--- src/rtl/mau_pkg.sv ---
// Shared definitions for the load/store unit: op codes, FSM encoding and access-size helpers.
// Also used by the CPU writeback path through mau_load_extend.
package mau_pkg;

  localparam logic [2:0] OP_W  = 3'b000;
  localparam logic [2:0] OP_B  = 3'b101;
  localparam logic [2:0] OP_BU = 3'b001;
  localparam logic [2:0] OP_H  = 3'b111;
  localparam logic [2:0] OP_HU = 3'b011;

  // Widest byte-enable any instance may need (XLEN up to 256).
  localparam int MAX_BE = 32;

  typedef enum logic [1:0] {
    ST_IDLE   = 2'd0,
    ST_ACCESS = 2'd1,
    ST_RESP   = 2'd2
  } state_e;

  typedef enum logic [1:0] {
    SZ_B = 2'd0,
    SZ_H = 2'd1,
    SZ_W = 2'd2
  } size_e;

  typedef struct packed {
    logic       we;
    logic [2:0] op;
  } req_ctl_t;

  // op[0]=0 covers word plus the undefined codes, which all behave as a word.
  function automatic size_e op_size(input logic [2:0] op);
    if (!op[0]) return SZ_W;
    return op[1] ? SZ_H : SZ_B;
  endfunction

  function automatic logic [MAX_BE-1:0] size_mask(input logic [2:0] op);
    logic [MAX_BE-1:0] m;
    m = '0;
    case (op_size(op))
      SZ_B:    m[0]   = 1'b1;
      SZ_H:    m[1:0] = 2'b11;
      default: m      = '1;
    endcase
    return m;
  endfunction

endpackage

--- src/rtl/mau_if.sv ---
// CPU-side request/response and memory-side bus bundle for mem_access_unit.
// slave = the load/store unit itself; master = the CPU control and memory around it.
interface mau_if #(
  parameter int XLEN   = 32,
  parameter int ADDR_W = 32
);
  logic              req_valid;
  logic              req_ready;
  logic              req_we;
  logic [2:0]        req_op;
  logic [ADDR_W-1:0] req_addr;
  logic [XLEN-1:0]   req_wdata;
  logic              resp_valid;
  logic [XLEN-1:0]   resp_rdata;
  logic              resp_err;
  logic              mem_req;
  logic              mem_we;
  logic [ADDR_W-1:0] mem_addr;
  logic [XLEN/8-1:0] mem_be;
  logic [XLEN-1:0]   mem_wdata;
  logic              mem_ack;
  logic [XLEN-1:0]   mem_rdata;

  modport slave (
    input  req_valid, req_we, req_op, req_addr, req_wdata, mem_ack, mem_rdata,
    output req_ready, resp_valid, resp_rdata, resp_err,
           mem_req, mem_we, mem_addr, mem_be, mem_wdata
  );

  modport master (
    output req_valid, req_we, req_op, req_addr, req_wdata, mem_ack, mem_rdata,
    input  req_ready, resp_valid, resp_rdata, resp_err,
           mem_req, mem_we, mem_addr, mem_be, mem_wdata
  );
endinterface

--- src/rtl/mau_load_extend.sv ---
// Combinational lane select plus sign/zero extension of a full memory word.
// Little-endian: the selected byte/half starts at byte lane lane_i.
module mau_load_extend
  import mau_pkg::*;
#(
  parameter int XLEN = 32
) (
  input  logic [XLEN-1:0]              word_i,
  input  logic [$clog2(XLEN/8)-1:0]    lane_i,
  input  logic [2:0]                   op_i,
  output logic [XLEN-1:0]              data_o
);

  logic [XLEN-1:0] shifted;
  logic            sgn;

  always_comb begin
    shifted = word_i >> {lane_i, 3'b000};
    sgn     = 1'b0;
    data_o  = word_i;
    case (op_size(op_i))
      SZ_B: begin
        sgn    = op_i[2] & shifted[7];
        data_o = {{(XLEN-8){sgn}}, shifted[7:0]};
      end
      SZ_H: begin
        sgn    = op_i[2] & shifted[15];
        data_o = {{(XLEN-16){sgn}}, shifted[15:0]};
      end
      default: data_o = word_i;
    endcase
  end

endmodule

--- src/rtl/mem_access_unit.sv ---
// Sequential load/store unit: one request at a time, word-aligned byte-enabled bus,
// bounded wait for mem_ack, extended load data or err back to the CPU.
module mem_access_unit
  import mau_pkg::*;
#(
  parameter int XLEN    = 32,
  parameter int ADDR_W  = 32,
  parameter int TIMEOUT = 15
) (
  input  logic clk,
  input  logic rst,
  mau_if.slave bus
);

  localparam int BE_W   = XLEN / 8;
  localparam int LANE_W = $clog2(BE_W);
  localparam int CNT_W  = (TIMEOUT > 1) ? $clog2(TIMEOUT) : 1;
  localparam logic [CNT_W-1:0] CNT_LAST = (TIMEOUT > 0) ? CNT_W'(TIMEOUT - 1) : '0;

  state_e            state_q, state_d;
  req_ctl_t          ctl_q, ctl_d;
  logic [ADDR_W-1:0] addr_q, addr_d;
  logic [XLEN-1:0]   wdata_q, wdata_d;
  logic [XLEN-1:0]   rdata_q, rdata_d;
  logic              err_q, err_d;
  logic [CNT_W-1:0]  cnt_q, cnt_d;

  logic [LANE_W-1:0] req_lane;
  logic [LANE_W-1:0] lane_q;
  logic              misaligned;
  logic [XLEN-1:0]   ext_data;
  logic [MAX_BE-1:0] mask_full;
  logic [BE_W-1:0]   be;
  logic [XLEN-1:0]   wdata_rep;
  logic              in_access;
  logic              in_resp;

  assign req_lane = bus.req_addr[LANE_W-1:0];
  assign lane_q   = addr_q[LANE_W-1:0];

  always_comb begin
    misaligned = 1'b0;
    case (op_size(bus.req_op))
      SZ_H:    misaligned = req_lane[0];
      SZ_W:    misaligned = |req_lane;
      default: misaligned = 1'b0;
    endcase
  end

  mau_load_extend #(.XLEN(XLEN)) u_load_extend (
    .word_i (bus.mem_rdata),
    .lane_i (lane_q),
    .op_i   (ctl_q.op),
    .data_o (ext_data)
  );

  always_comb begin
    state_d = state_q;
    ctl_d   = ctl_q;
    addr_d  = addr_q;
    wdata_d = wdata_q;
    rdata_d = rdata_q;
    err_d   = err_q;
    cnt_d   = cnt_q;
    case (state_q)
      ST_IDLE: begin
        if (bus.req_valid) begin
          ctl_d   = '{we: bus.req_we, op: bus.req_op};
          addr_d  = bus.req_addr;
          wdata_d = bus.req_wdata;
          rdata_d = '0;
          cnt_d   = '0;
          err_d   = misaligned;
          // Misaligned requests never touch the bus.
          state_d = misaligned ? ST_RESP : ST_ACCESS;
        end
      end
      ST_ACCESS: begin
        if (bus.mem_ack) begin
          rdata_d = ctl_q.we ? '0 : ext_data;
          state_d = ST_RESP;
        end else if ((TIMEOUT != 0) && (cnt_q == CNT_LAST)) begin
          err_d   = 1'b1;
          state_d = ST_RESP;
        end else begin
          cnt_d = cnt_q + 1'b1;
        end
      end
      ST_RESP: state_d = ST_IDLE;
      default: state_d = ST_IDLE;
    endcase
  end

  always_ff @(posedge clk or posedge rst) begin
    if (rst) begin
      state_q <= ST_IDLE;
      ctl_q   <= '0;
      addr_q  <= '0;
      wdata_q <= '0;
      rdata_q <= '0;
      err_q   <= 1'b0;
      cnt_q   <= '0;
    end else begin
      state_q <= state_d;
      ctl_q   <= ctl_d;
      addr_q  <= addr_d;
      wdata_q <= wdata_d;
      rdata_q <= rdata_d;
      err_q   <= err_d;
      cnt_q   <= cnt_d;
    end
  end

  // Bus lanes: size mask shifted to the addressed lane, store data replicated everywhere.
  always_comb begin
    mask_full = size_mask(ctl_q.op);
    be        = mask_full[BE_W-1:0] << lane_q;
    case (op_size(ctl_q.op))
      SZ_B:    wdata_rep = {BE_W{wdata_q[7:0]}};
      SZ_H:    wdata_rep = {(BE_W/2){wdata_q[15:0]}};
      default: wdata_rep = wdata_q;
    endcase
  end

  // All bus outputs derive from the async-reset state, so rst drops them without a clock.
  assign in_access = (state_q == ST_ACCESS);
  assign in_resp   = (state_q == ST_RESP);

  assign bus.req_ready  = (state_q == ST_IDLE);
  assign bus.resp_valid = in_resp;
  assign bus.resp_err   = in_resp & err_q;
  assign bus.resp_rdata = in_resp ? rdata_q : '0;

  assign bus.mem_req   = in_access;
  assign bus.mem_we    = in_access & ctl_q.we;
  assign bus.mem_addr  = in_access ? {addr_q[ADDR_W-1:LANE_W], {LANE_W{1'b0}}} : '0;
  assign bus.mem_be    = in_access ? be : '0;
  assign bus.mem_wdata = (in_access && ctl_q.we) ? wdata_rep : '0;

endmodule

--- src/flat_wrapper.sv ---
// flat-port wrapper written by rule: the top's interface ports become plain ports
module mem_access_unit_flat import mau_pkg::*;
#(
  parameter int XLEN    = 32,
  parameter int ADDR_W  = 32,
  parameter int TIMEOUT = 15
)
  (clk, rst, bus_req_valid, bus_req_we, bus_req_op, bus_req_addr, bus_req_wdata, bus_mem_ack, bus_mem_rdata, bus_req_ready, bus_resp_valid, bus_resp_rdata, bus_resp_err, bus_mem_req, bus_mem_we, bus_mem_addr, bus_mem_be, bus_mem_wdata);
  mau_if #(.XLEN(XLEN), .ADDR_W(ADDR_W)) bus_i ();
  input  logic clk;
  input  logic rst;
  input wire logic [$bits(bus_i.req_valid)-1:0] bus_req_valid;
  input wire logic [$bits(bus_i.req_we)-1:0] bus_req_we;
  input wire logic [$bits(bus_i.req_op)-1:0] bus_req_op;
  input wire logic [$bits(bus_i.req_addr)-1:0] bus_req_addr;
  input wire logic [$bits(bus_i.req_wdata)-1:0] bus_req_wdata;
  input wire logic [$bits(bus_i.mem_ack)-1:0] bus_mem_ack;
  input wire logic [$bits(bus_i.mem_rdata)-1:0] bus_mem_rdata;
  output wire logic [$bits(bus_i.req_ready)-1:0] bus_req_ready;
  output wire logic [$bits(bus_i.resp_valid)-1:0] bus_resp_valid;
  output wire logic [$bits(bus_i.resp_rdata)-1:0] bus_resp_rdata;
  output wire logic [$bits(bus_i.resp_err)-1:0] bus_resp_err;
  output wire logic [$bits(bus_i.mem_req)-1:0] bus_mem_req;
  output wire logic [$bits(bus_i.mem_we)-1:0] bus_mem_we;
  output wire logic [$bits(bus_i.mem_addr)-1:0] bus_mem_addr;
  output wire logic [$bits(bus_i.mem_be)-1:0] bus_mem_be;
  output wire logic [$bits(bus_i.mem_wdata)-1:0] bus_mem_wdata;
  assign bus_i.req_valid = bus_req_valid;
  assign bus_i.req_we = bus_req_we;
  assign bus_i.req_op = bus_req_op;
  assign bus_i.req_addr = bus_req_addr;
  assign bus_i.req_wdata = bus_req_wdata;
  assign bus_i.mem_ack = bus_mem_ack;
  assign bus_i.mem_rdata = bus_mem_rdata;
  assign bus_req_ready = bus_i.req_ready;
  assign bus_resp_valid = bus_i.resp_valid;
  assign bus_resp_rdata = bus_i.resp_rdata;
  assign bus_resp_err = bus_i.resp_err;
  assign bus_mem_req = bus_i.mem_req;
  assign bus_mem_we = bus_i.mem_we;
  assign bus_mem_addr = bus_i.mem_addr;
  assign bus_mem_be = bus_i.mem_be;
  assign bus_mem_wdata = bus_i.mem_wdata;
  mem_access_unit #(.XLEN(XLEN), .ADDR_W(ADDR_W), .TIMEOUT(TIMEOUT)) u_core (.clk(clk), .rst(rst), .bus(bus_i));
endmodule
--- config.mk ---
export PLATFORM = ihp-sg13g2
export DESIGN_NAME = mem_access_unit_flat
export DESIGN_NICKNAME = d
export VERILOG_FILES = /design/src/rtl/mau_pkg.sv /design/src/rtl/mau_if.sv /design/src/rtl/mau_load_extend.sv /design/src/rtl/mem_access_unit.sv /design/src/flat_wrapper.sv
export SDC_FILE = /design/constraint.sdc
export NUM_CORES = 1
export LEC_CHECK = 0
export BUFFER_PORTS_ARGS = -buffer_cell sg13g2_buf_2
export CORE_MARGIN = 25
export CORE_UTILIZATION = 34
export DETAILED_ROUTE_END_ITERATION = 7
export GPL_ROUTABILITY_DRIVEN = 0
export GPL_TIMING_DRIVEN = 0
export PLACE_DENSITY = 0.65
export SLEW_MARGIN = 10
export SYNTH_ARGS = -nofsm -noshare
export SYNTH_HDL_FRONTEND = slang
export SYNTH_HIERARCHICAL = 1
export SYNTH_SLANG_ARGS = --single-unit
--- constraint.sdc ---
create_clock -name clk -period 6.84 [get_ports clk]
set_input_delay 0.684 -clock clk [delete_from_list [all_inputs] [get_ports clk]]
set_output_delay 0.684 -clock clk [all_outputs]
set_load 0.02 [all_outputs]
# After elaboration in Yosys (flattened, before gate mapping)
# Index checks and enable logic that the tools add are counted.
# totals
register_bits	107
elab_cells	68
out_inout_bits	105
input_bits	104
# classes
shifts	2
n_addsub	1
n_eq_ne	12
bitwise	4
mux	30
n_reduce_logical	11
# op_table
operator	n
2-to-1 mux 32 bit	6
one-hot mux 32 bit (2 select lines)	3
right shift 32 x 5 -> 16 bit	1
2-to-1 mux 4 bit	4
2-to-1 mux 2 bit	7
!= test 2 bit (second input constant)	5
one-hot mux 4 bit (2 select lines)	1
AND reduction 4 bit	2
equality test 2 x 1 -> 1 bit (second input constant)	3
2-to-1 mux 1 bit	6
adder 4 x 1 -> 4 bit (second input constant)	1
bitwise AND 1 bit	4
equality test 2 bit (second input constant)	2
equality test 4 bit (second input constant)	1
logical NOT 2 bit	2
one-hot mux 1 bit (2 select lines)	2
one-hot mux 2 bit (2 select lines)	1
AND reduction 2 bit	2
OR reduction 2 bit	2
<< shifter 4 x 2 -> 4 bit	1
!= test 3 bit (second input constant)	1
AND reduction 3 bit	1
nonzero test 2 bit	1
logical AND 1 bit	1

# Longest topological paths before layout
# Gate-level depths: netlist of run 1.
# depth
depth_word	7
ltp_mapped	9
mapped_depth_nobuf	6

# Cells and area by module
# The synthesis of run 1 kept the hierarchy.
# modules_own_cells
module	n_inst	seq_area_each_um2	cells_each	area_each_um2
mem_access_unit	1	5241.8	517	9681.6
mau_load_extend	1	0.0	128	1382.3

# Worst setup path after synthesis of run 1
# OpenSTA, ideal clock, no wires.
# synth_path
path_kind	input to register
start	input bus_mem_rdata[31]
end	register u_core.rdata_q[16]
required_time_ns	6.713
setup_slack_ns	5.345
setup_ns	0.127
stages	8
path_buffers	2
arrival_ns	1.368
cell_sequence	nor2b_1 mux4_1 nand3_1 buf_4 buf_8 o21ai_1 nand2_2 o21ai_1
# synth_via
elab_chain_cells	6
elab_cells_between_ends	7
classes_between	1 x shift; 4 x mux; 2 x bitwise
# synth_rtl
item	line	rtl
start: declaration	flat_wrapper.sv:18	input wire logic [$bits(bus_i.mem_rdata)-1:0] bus_mem_rdata;
right shift 32 x 5 -> 16 bit (*)	mau_load_extend.sv:18	shifted = word_i >> {lane_i, 3'b000};
bitwise AND 1 bit (on tied branches)	mau_load_extend.sv:27, mau_load_extend.sv:23	
one-hot mux 32 bit (2 select lines) (*)	mau_load_extend.sv:21	case (op_size(op_i))
net u_core.ext_data[16]	mem_access_unit.sv:31	logic [XLEN-1:0] ext_data;
2-to-1 mux 32 bit (*)	mem_access_unit.sv:80	rdata_d = ctl_q.we ? '0 : ext_data;
2-to-1 mux 32 bit (*)	mem_access_unit.sv:79	if (bus.mem_ack) begin
one-hot mux 32 bit (2 select lines) (*)	mem_access_unit.sv:65	case (state_q)
end signal: assignment	mem_access_unit.sv:108	rdata_q <= rdata_d;
end: declaration	mem_access_unit.sv:24	logic [XLEN-1:0] rdata_q, rdata_d;
# The timed path passes the listed nets; every way through them passes the cells marked *. The select of a mux whose other input is x is not followed.
# A chain may end at the register's enable or synchronous reset.

# Final worst setup path of run 1
# layout_path
start	register u_core.state_q[0]
end	output bus_mem_wdata[12]
# layout_via
elab_chain_cells	3
# layout_rtl
item	line	rtl
start: declaration	mem_access_unit.sv:20	state_e state_q, state_d;
start signal: assignment	mem_access_unit.sv:104	state_q <= state_d;
equality test 2 x 1 -> 1 bit	mem_access_unit.sv:126	assign in_access = (state_q == ST_ACCESS);
logical AND 1 bit	mem_access_unit.sv:138	assign bus.mem_wdata = (in_access && ctl_q.we) ? wdata_rep : '0;
2-to-1 mux 32 bit	mem_access_unit.sv:138	
end: declaration	flat_wrapper.sv:27	output wire logic [$bits(bus_i.mem_wdata)-1:0] bus_mem_wdata;
# Every way passes these cells.

==> results of run 1 <==
## cells in the final DEF, fill, tap and decap left out, types with 5 or more instances in the layout
cell type and count:
buf_4 12, buf_2 217, buf_8 8, nor2_1 25, a21oi_1 31, a221oi_1 8, buf_1 77, inv_1 28
mux2_1 89, dfrbpq_1 107, o21ai_1 67, buf_16 17, nand2b_1 5, nand2_2 31, and2_1 72, nor3_1 11
a22oi_1 8, nor2b_1 23, a21o_1 8, nand2_1 73
## worst max-delay path: stages, from the launching register on
cell and delay, ns:
dfrbpq_1 0.19, buf_8 0.07, buf_1 0.15, nand2b_2 0.08
buf_8 0.10, inv_4 0.05, nand2_2 0.14, buf_4 0.13
buf_1 0.17, a21oi_1 0.11, buf_2 0.13
## power groups by stage
stage,clock (mW),combinational (mW),sequential (mW)
2_1_floorplan,0,0.447,1.11
3_3_place_gp,0,0.596,1.14
3_5_place_dp,0,0.636,1.13
4_1_cts,0.550,0.636,1.13
5_1_grt,0.571,0.690,1.14
6_report,0.541,0.634,1.13
## layout make-up
class	instances	area (sq um)	area share [%]
multi-input cells	463	5057	35.75
clock inverters	5	27.22	0.1924
repair buffers	265	2297	16.24
clock buffers	17	749.3	5.298
inverters	25	143.3	1.013
tie cells	2	14.52	0.1026
plain buffers	49	615.1	4.348
flip-flops and latches	107	5242	37.06
## per-layer routing
layer,vias up,GRT usage [%],wire length [microns]
Metal1,2819,-,-
Metal2,2500,16.88,14420
Metal3,78,13.88,15570
Metal4,0,0,436
Metal5,-,0,0
## logic make-up (layout without fill, tap and decap cells)
logic type | count (synthesis) | count (layout)
AND/OR/NAND/NOR | 250 | 250
flip-flops | 107 | 107
other | 1 | 2
multiplexers | 91 | 91
buffers and inverters | 74 | 361
AO/OA/AOI/OAI | 122 | 122
## flip-flops by register name (all words and copies together) (netlist names)
| name | count |
|---|---|
| u_core/err_q | 1 |
| u_core/cnt_q | 4 |
| u_core/state_q | 2 |
| u_core/ctl_q | 4 |
| u_core/rdata_q | 32 |
| u_core/wdata_q | 32 |
| u_core/addr_q | 32 |
## stage by stage
| step | cells | setup WS (ns) |
|---|---|---|
| floorplan | 646 | 4.110 |
| global placement | 852 | 3.215 |
| detailed placement | 911 | 4.820 |
| CTS | 933 | 4.485 |
| global route | 933 | 4.390 |
| finish | 933 | 4.522 |
## worst max-delay path by stage
| stage | from | end | slack, ns | cells after the start |
|---|---|---|---|---|
| 2_1_floorplan | rst | u_core/addr_q[0] | 4.11 | 1 |
| 6_report | u_core/state_q[0] | bus_mem_wdata[12] | 4.52 | 10 |
| 5_1_grt | u_core/state_q[0] | bus_mem_wdata[21] | 4.39 | 10 |
| 3_5_place_dp | u_core/state_q[0] | bus_mem_wdata[13] | 4.82 | 10 |
| 3_3_place_gp | rst | u_core/wdata_q[4] | 3.22 | 2 |
| 4_1_cts | u_core/state_q[0] | bus_mem_wdata[13] | 4.48 | 10 |
==> results.md, run 1 <==
- Status: finished, violations left
- Failing checks: fanout limit
- Drt initial violations: 235
- Setup Fix Bufs, Post-CTS: 0
- Cell taking the most area after synthesis: dfrbpq_1
- CP Capture Type: output port
- Crit path DAT: 1.63 ns
- LEAKAGE: 1199 nW
- Int Pwr: 1.714 mW
- Tapcell Cnt: 0
- Total gr overflow: 0
- Post-Route WL: roughly 30000 microns
- NetSw: between 0.5 and 0.6 mW
- Slew @ Worst Pin: 0.3619 ns
- # resized after CTS: 0
- PortBufs: 206
- Post-synthesis mux area share: 15.28%
- First-pass GRT wire length: approximately 44000 microns
- Antenna violations before repair: 0
- Critical Path RT: 6.16 ns
- Reg-to-reg endpoint: u_core/rdata_q[3]
- Hold path start: u_core/rdata_q[19]
- Unrepaired setup endpoints after global routing: no
- Fmax: 0.4314 GHz
- Clk_skew: 0.003860 ns
- Core area: 0.03189 sq mm
- Clk network pwr share: 23.5%
- Max-fanout violation count: 1
- Endpoints failing hold: 0
- R2R cell count: 12
- CTS Hold Bufs: 0
- Min-Delay Path Class: reg -> reg
- Post-DP Area: between 0.01 and 0.015 sq mm
- Htree depth: 4
- Syn_area_per_cell: roughly 17 sq um
- TritonCTS clock tree: built
- Top-count cell post-synth: dfrbpq_1
- Max Slew Vio Count: 0
- CTS root buf: buf_8
- Max_slew headroom: 85.57%
- Share of the core filled with cells: 44.35%
- Comb pwr share: 27.5%
- Gate count of the mapped netlist: 645
- Number of synthesis warnings: 5
- Largest net degree at the start of global routing: 17
- Period utilization: ~34%
- Clock transition at path regs: ~0.030 ns
- Post-synthesis cell type count: 32
- Initial Util: roughly a third
- Nets: 1034
- Final setup vio count: 0
- Fraction of layout cells with a size suffix above 1: 31.19%
- Detailed Place HPWL: 25450 microns
- Vias per cell: 5.785
- Site Rows: 47
- Wire per inst: 32.60 microns
- Post-synth top area share: 47.38%
- Sw Share: approximately a quarter
- Area Growth Syn to Fin: 27.85%
- Simple-gate share of the synthesized area: 19.63%
- Hold EP: u_core/rdata_q[19]
- Main area contributors after synthesis: dfrbpq_1 (47%), mux2_1 (15%), and2_1 (5.9%), o21ai_1 (5.5%), nand2_1 (4.8%)
- Hold path cells: 2
- WS Path Type: reg -> out
- Xor and xnor area share after synthesis: 0%
- CTS sink count: 107
- Gr usage total: 7.626%
- IO Count: approximately 210
- Crit-path max FO: 8
- Post-route cell area: around 0.014 sq mm
- Final TNS setup: 0 ns
- Worst Setup Start Kind: register
- PD cells: 162.7 mW/mm^2
- Prevailing post-synth register cell: dfrbpq_1
- R2R Setup Slk: 4.84 ns
- Compound-Gate Fraction of Synth Area: ~11%
- # fillers: just under 2000
- Skew-Pair Late Insertion Delay: roughly 0.3 ns
- Post-route DRC violation count: 0
- Die area: 0.05308 sq mm
- Reg2reg start: u_core/addr_q[0]
- Die Width: 230.4 microns
- ANT cells: 0
- Maximum vdd drop: 1.747 mV
- Clock Path Buffers: 2
- Tmin final: 2.318 ns
- Sequential Power Share: 49.0%
- Mapped Area: approximately 0.011 sq mm
- Die Y: 230.4 microns
- Sequential area share after synthesis: 47.38%
- Largest family of logic cells by synthesized area: simple AND/OR/NAND/NOR gates
- Max cap viols: 0
- TritonCTS buffer count: 17
- Detail Route Antenna Nets: 0
- Most frequent cells after synthesis: dfrbpq_1 (107), mux2_1 (89), nand2_1 (73)
- Vias in the first global route: 5815
- Number of synthesized register bits: 107
- Total power: 2.302 mW
- Vias post-DR: around 5400
- TritonRoute pass-1 iters: 4
- Hold_ws: 0.2798 ns
Note: power is estimated with default switching activity, not from simulation.
==> run 2, diff against run 1 <==
--- a/config.mk
+++ b/config.mk
@@ -11,7 +11,7 @@
 export DETAILED_ROUTE_END_ITERATION = 7
 export GPL_ROUTABILITY_DRIVEN = 0
 export GPL_TIMING_DRIVEN = 0
-export PLACE_DENSITY = 0.65
+export PLACE_DENSITY = 0.67
 export SLEW_MARGIN = 10
 export SYNTH_ARGS = -nofsm -noshare
 export SYNTH_HDL_FRONTEND = slang
==> constraint.sdc (replaced) <==
create_clock -name clk -period 1.9 [get_ports clk]
set_input_delay 0.19 -clock clk [delete_from_list [all_inputs] [get_ports clk]]
set_output_delay 0.19 -clock clk [all_outputs]
set_load 0.02 [all_outputs]
==> run 2 against run 1 <==
Net effect: the flow still finishes with violations (fanout limit); setup slack lost 4.4 ns; clock power grew to 3.6 times the previous value; flip-flop and latch count is the same; clock-buffer cell count is the same; core utilization grew 0.14 points; non-clock buffer count grew 5; global-route usage is essentially flat; combinational power grew to 3.6 times the previous value; clock skew grew 0.0012 ns; first-iteration DRC count grew 26%; die area is the same; worst hold slack lost 0.20 ns; critical path type unchanged; largest power group unchanged.
==> results.md, run 2 (synthesis results as in run 1) <==
- Worst Setup Start Kind: register
- Crit. Startpoint: u_core/state_q[0]
- Detail Route Antenna Nets: 0
- Clock Path Buffers: 2
- Pre-CTS WS: -0.009972 ns
- Vias in the first global route: between 5000 and 6000
- Site Rows: 47
- Vias per cell: ~5.7
- Final setup vio count: 0
- Nets: 1039
- PD cells: ~580 mW/mm^2
- Die area: 0.05308 sq mm
- Reg-to-reg endpoint: u_core/rdata_q[5]
- Finished Layout Cells: ~940
- Hold path cells: 2
- Max cap viols: 0
- TritonCTS clock tree: built
- Die Y: roughly 230 microns
- Status: finished, violations left
- Tapcell Cnt: 0
- Skew-Pair Late Insertion Delay: 0.30 ns
- CTS root buf: buf_8
- PortBufs: 206
- Post-route DRC violation count: 0
- Clock transition at path regs: approximately 0.03 ns
- Sequential cell area: 0.005244 sq mm
- Crit path DAT: 1.54 ns
- Htree depth: 4
- Antenna violations before repair: 0
- Unrepaired setup endpoints after global routing: no
- WL Metal4: 503 microns
- Min-Delay Path Class: in -> reg
- Reg2reg start: u_core/addr_q[0]
- Max Used Layer: Metal4
- Area Growth Syn to Fin: 28.25%
- Commonest non-fill, non-tap cells in the layout: buf_2 (220), dfrbpq_1 (106), mux2_1 (89), buf_1 (79), nand2_1 (73)
- WS Path Type: reg -> out
- Clk_skew: 0.005011 ns
- Tmin final: 1.731 ns
- Wire per inst: 32.39 microns
- Maximum vdd drop: 21.19 mV
- R2R Setup Slk: 0.21 ns
- Crit-path max FO: 8
- # fillers: 1939
- Endpoints failing hold: 0
- First-pass GRT wire length: approximately 44000 microns
- WL Metal2: around 15000 microns
- Total power: 8.279 mW
- Detailed Place HPWL: ~25000 microns
- Post-route cell area: around 0.014 sq mm
- Initial Util: approximately a third
- Slew @ Worst Pin: 0.3830 ns
- IO Count: roughly 210
- Share of the core filled with cells: ~44%
- ANT cells: 0
- TritonCTS buffer count: 17
- Max Slew Vio Count: 0
- Metal3 WL: approximately 15000 microns
- Post-Route WL: between 30000 and 40000 microns
- Die Width: roughly 230 microns
- Failing checks: fanout limit
- Gr usage total: between 7 and 8%
- Hold path start: bus_req_wdata[7]
- Period utilization: ~91%
- Post-DP Area: ~0.013 sq mm
- Largest net degree at the start of global routing: 17
- Final WS setup: 0.1693 ns
- Max_slew headroom: between 80% and 90%
- Drt initial violations: 296
- LEAKAGE: 1199 nW
- Hold EP: u_core/wdata_q[7]
- Placed Cells: 914
- Fmax: approximately 0.58 GHz
- Max-fanout violation count: 1
- Most common cell after layout, fill and taps aside: buf_2
- Total gr overflow: 0
- TritonRoute pass-1 iters: 4
- Core area: approximately 0.032 sq mm
- Biggest regs: u_core/addr_q x32, u_core/rdata_q x32, u_core/wdata_q x32
- Area of the multi-input gates: 0.005057 sq mm
- CTS Hold Bufs: 0
- CP Capture Type: output port
- Critical Path RT: 1.71 ns
- CTS sink count: between 100 and 150
- Fraction of layout cells with a size suffix above 1: 31.56%
- Vias post-DR: 5322
- R2R cell count: 12
==> run 2: cell count changes in the layout (fill, tap and decap cells not counted), sizes merged <==
cell / delta
buf: +5
==> run 2: critical path, stage by stage, from the launching register on <==
cell and delay [ns]:
dfrbpq_1 0.19, buf_8 0.07, buf_2 0.12, nand2b_2 0.07, buf_8 0.09, inv_4 0.05, nand2_2 0.10, buf_1 0.14
inv_2 0.05, buf_1 0.14, and2_1 0.12, buf_2 0.10
==> run 2: worst max-delay path by stage <==
stage	endpoint	slack, ns
global route	bus_mem_wdata[5]	0.02
detailed placement	u_core/rdata_q[5]	-0.01
finish	bus_mem_wdata[4]	0.17
floorplan	u_core/addr_q[0]	0.57
global placement	u_core/rdata_q[24]	0.08
CTS	bus_mem_wdata[14]	0.02
==> run 2: what timing repair did <==
action	in CTS	in global routing
gates resized for setup	1	3
setup endpoints to repair	3	19
setup buffers	0	2
==> run 2: stage by stage <==
step / TNS, ns / hold WS [ns]
after floorplan: 0 / 0.2610
after global placement: 0 / 0.2707
after detailed placement: -0.01949 / 0.2753
after CTS: 0 / 0.05438
after global routing: 0 / 0.04483
final: 0 / 0.07824
==> run 2: cell type report <==
class | count | share of cell area [%]
inverter | 25 | 1.023
clock buffer | 17 | 5.281
sequential | 107 | 36.95
clock inverter | 5 | 0.1918
buffer | 49 | 4.334
tie | 2 | 0.1023
multi-input combinational | 463 | 35.63
timing repair buffer | 270 | 16.48
==> run 2: report_power, final <==
group	total (mW)	switching [mW]	internal, mW
sequential	4.06	0.264	3.79
clock	1.93	0.664	1.27
combinational	2.29	1.17	1.11
==> run 2: per-layer routing <==
layer | vias up | track usage, %
Metal1 | 2833 | -
Metal4 | 0 | 0
Metal5 | - | 0
Metal3 | 78 | 13.68
Metal2 | 2411 | 17.22
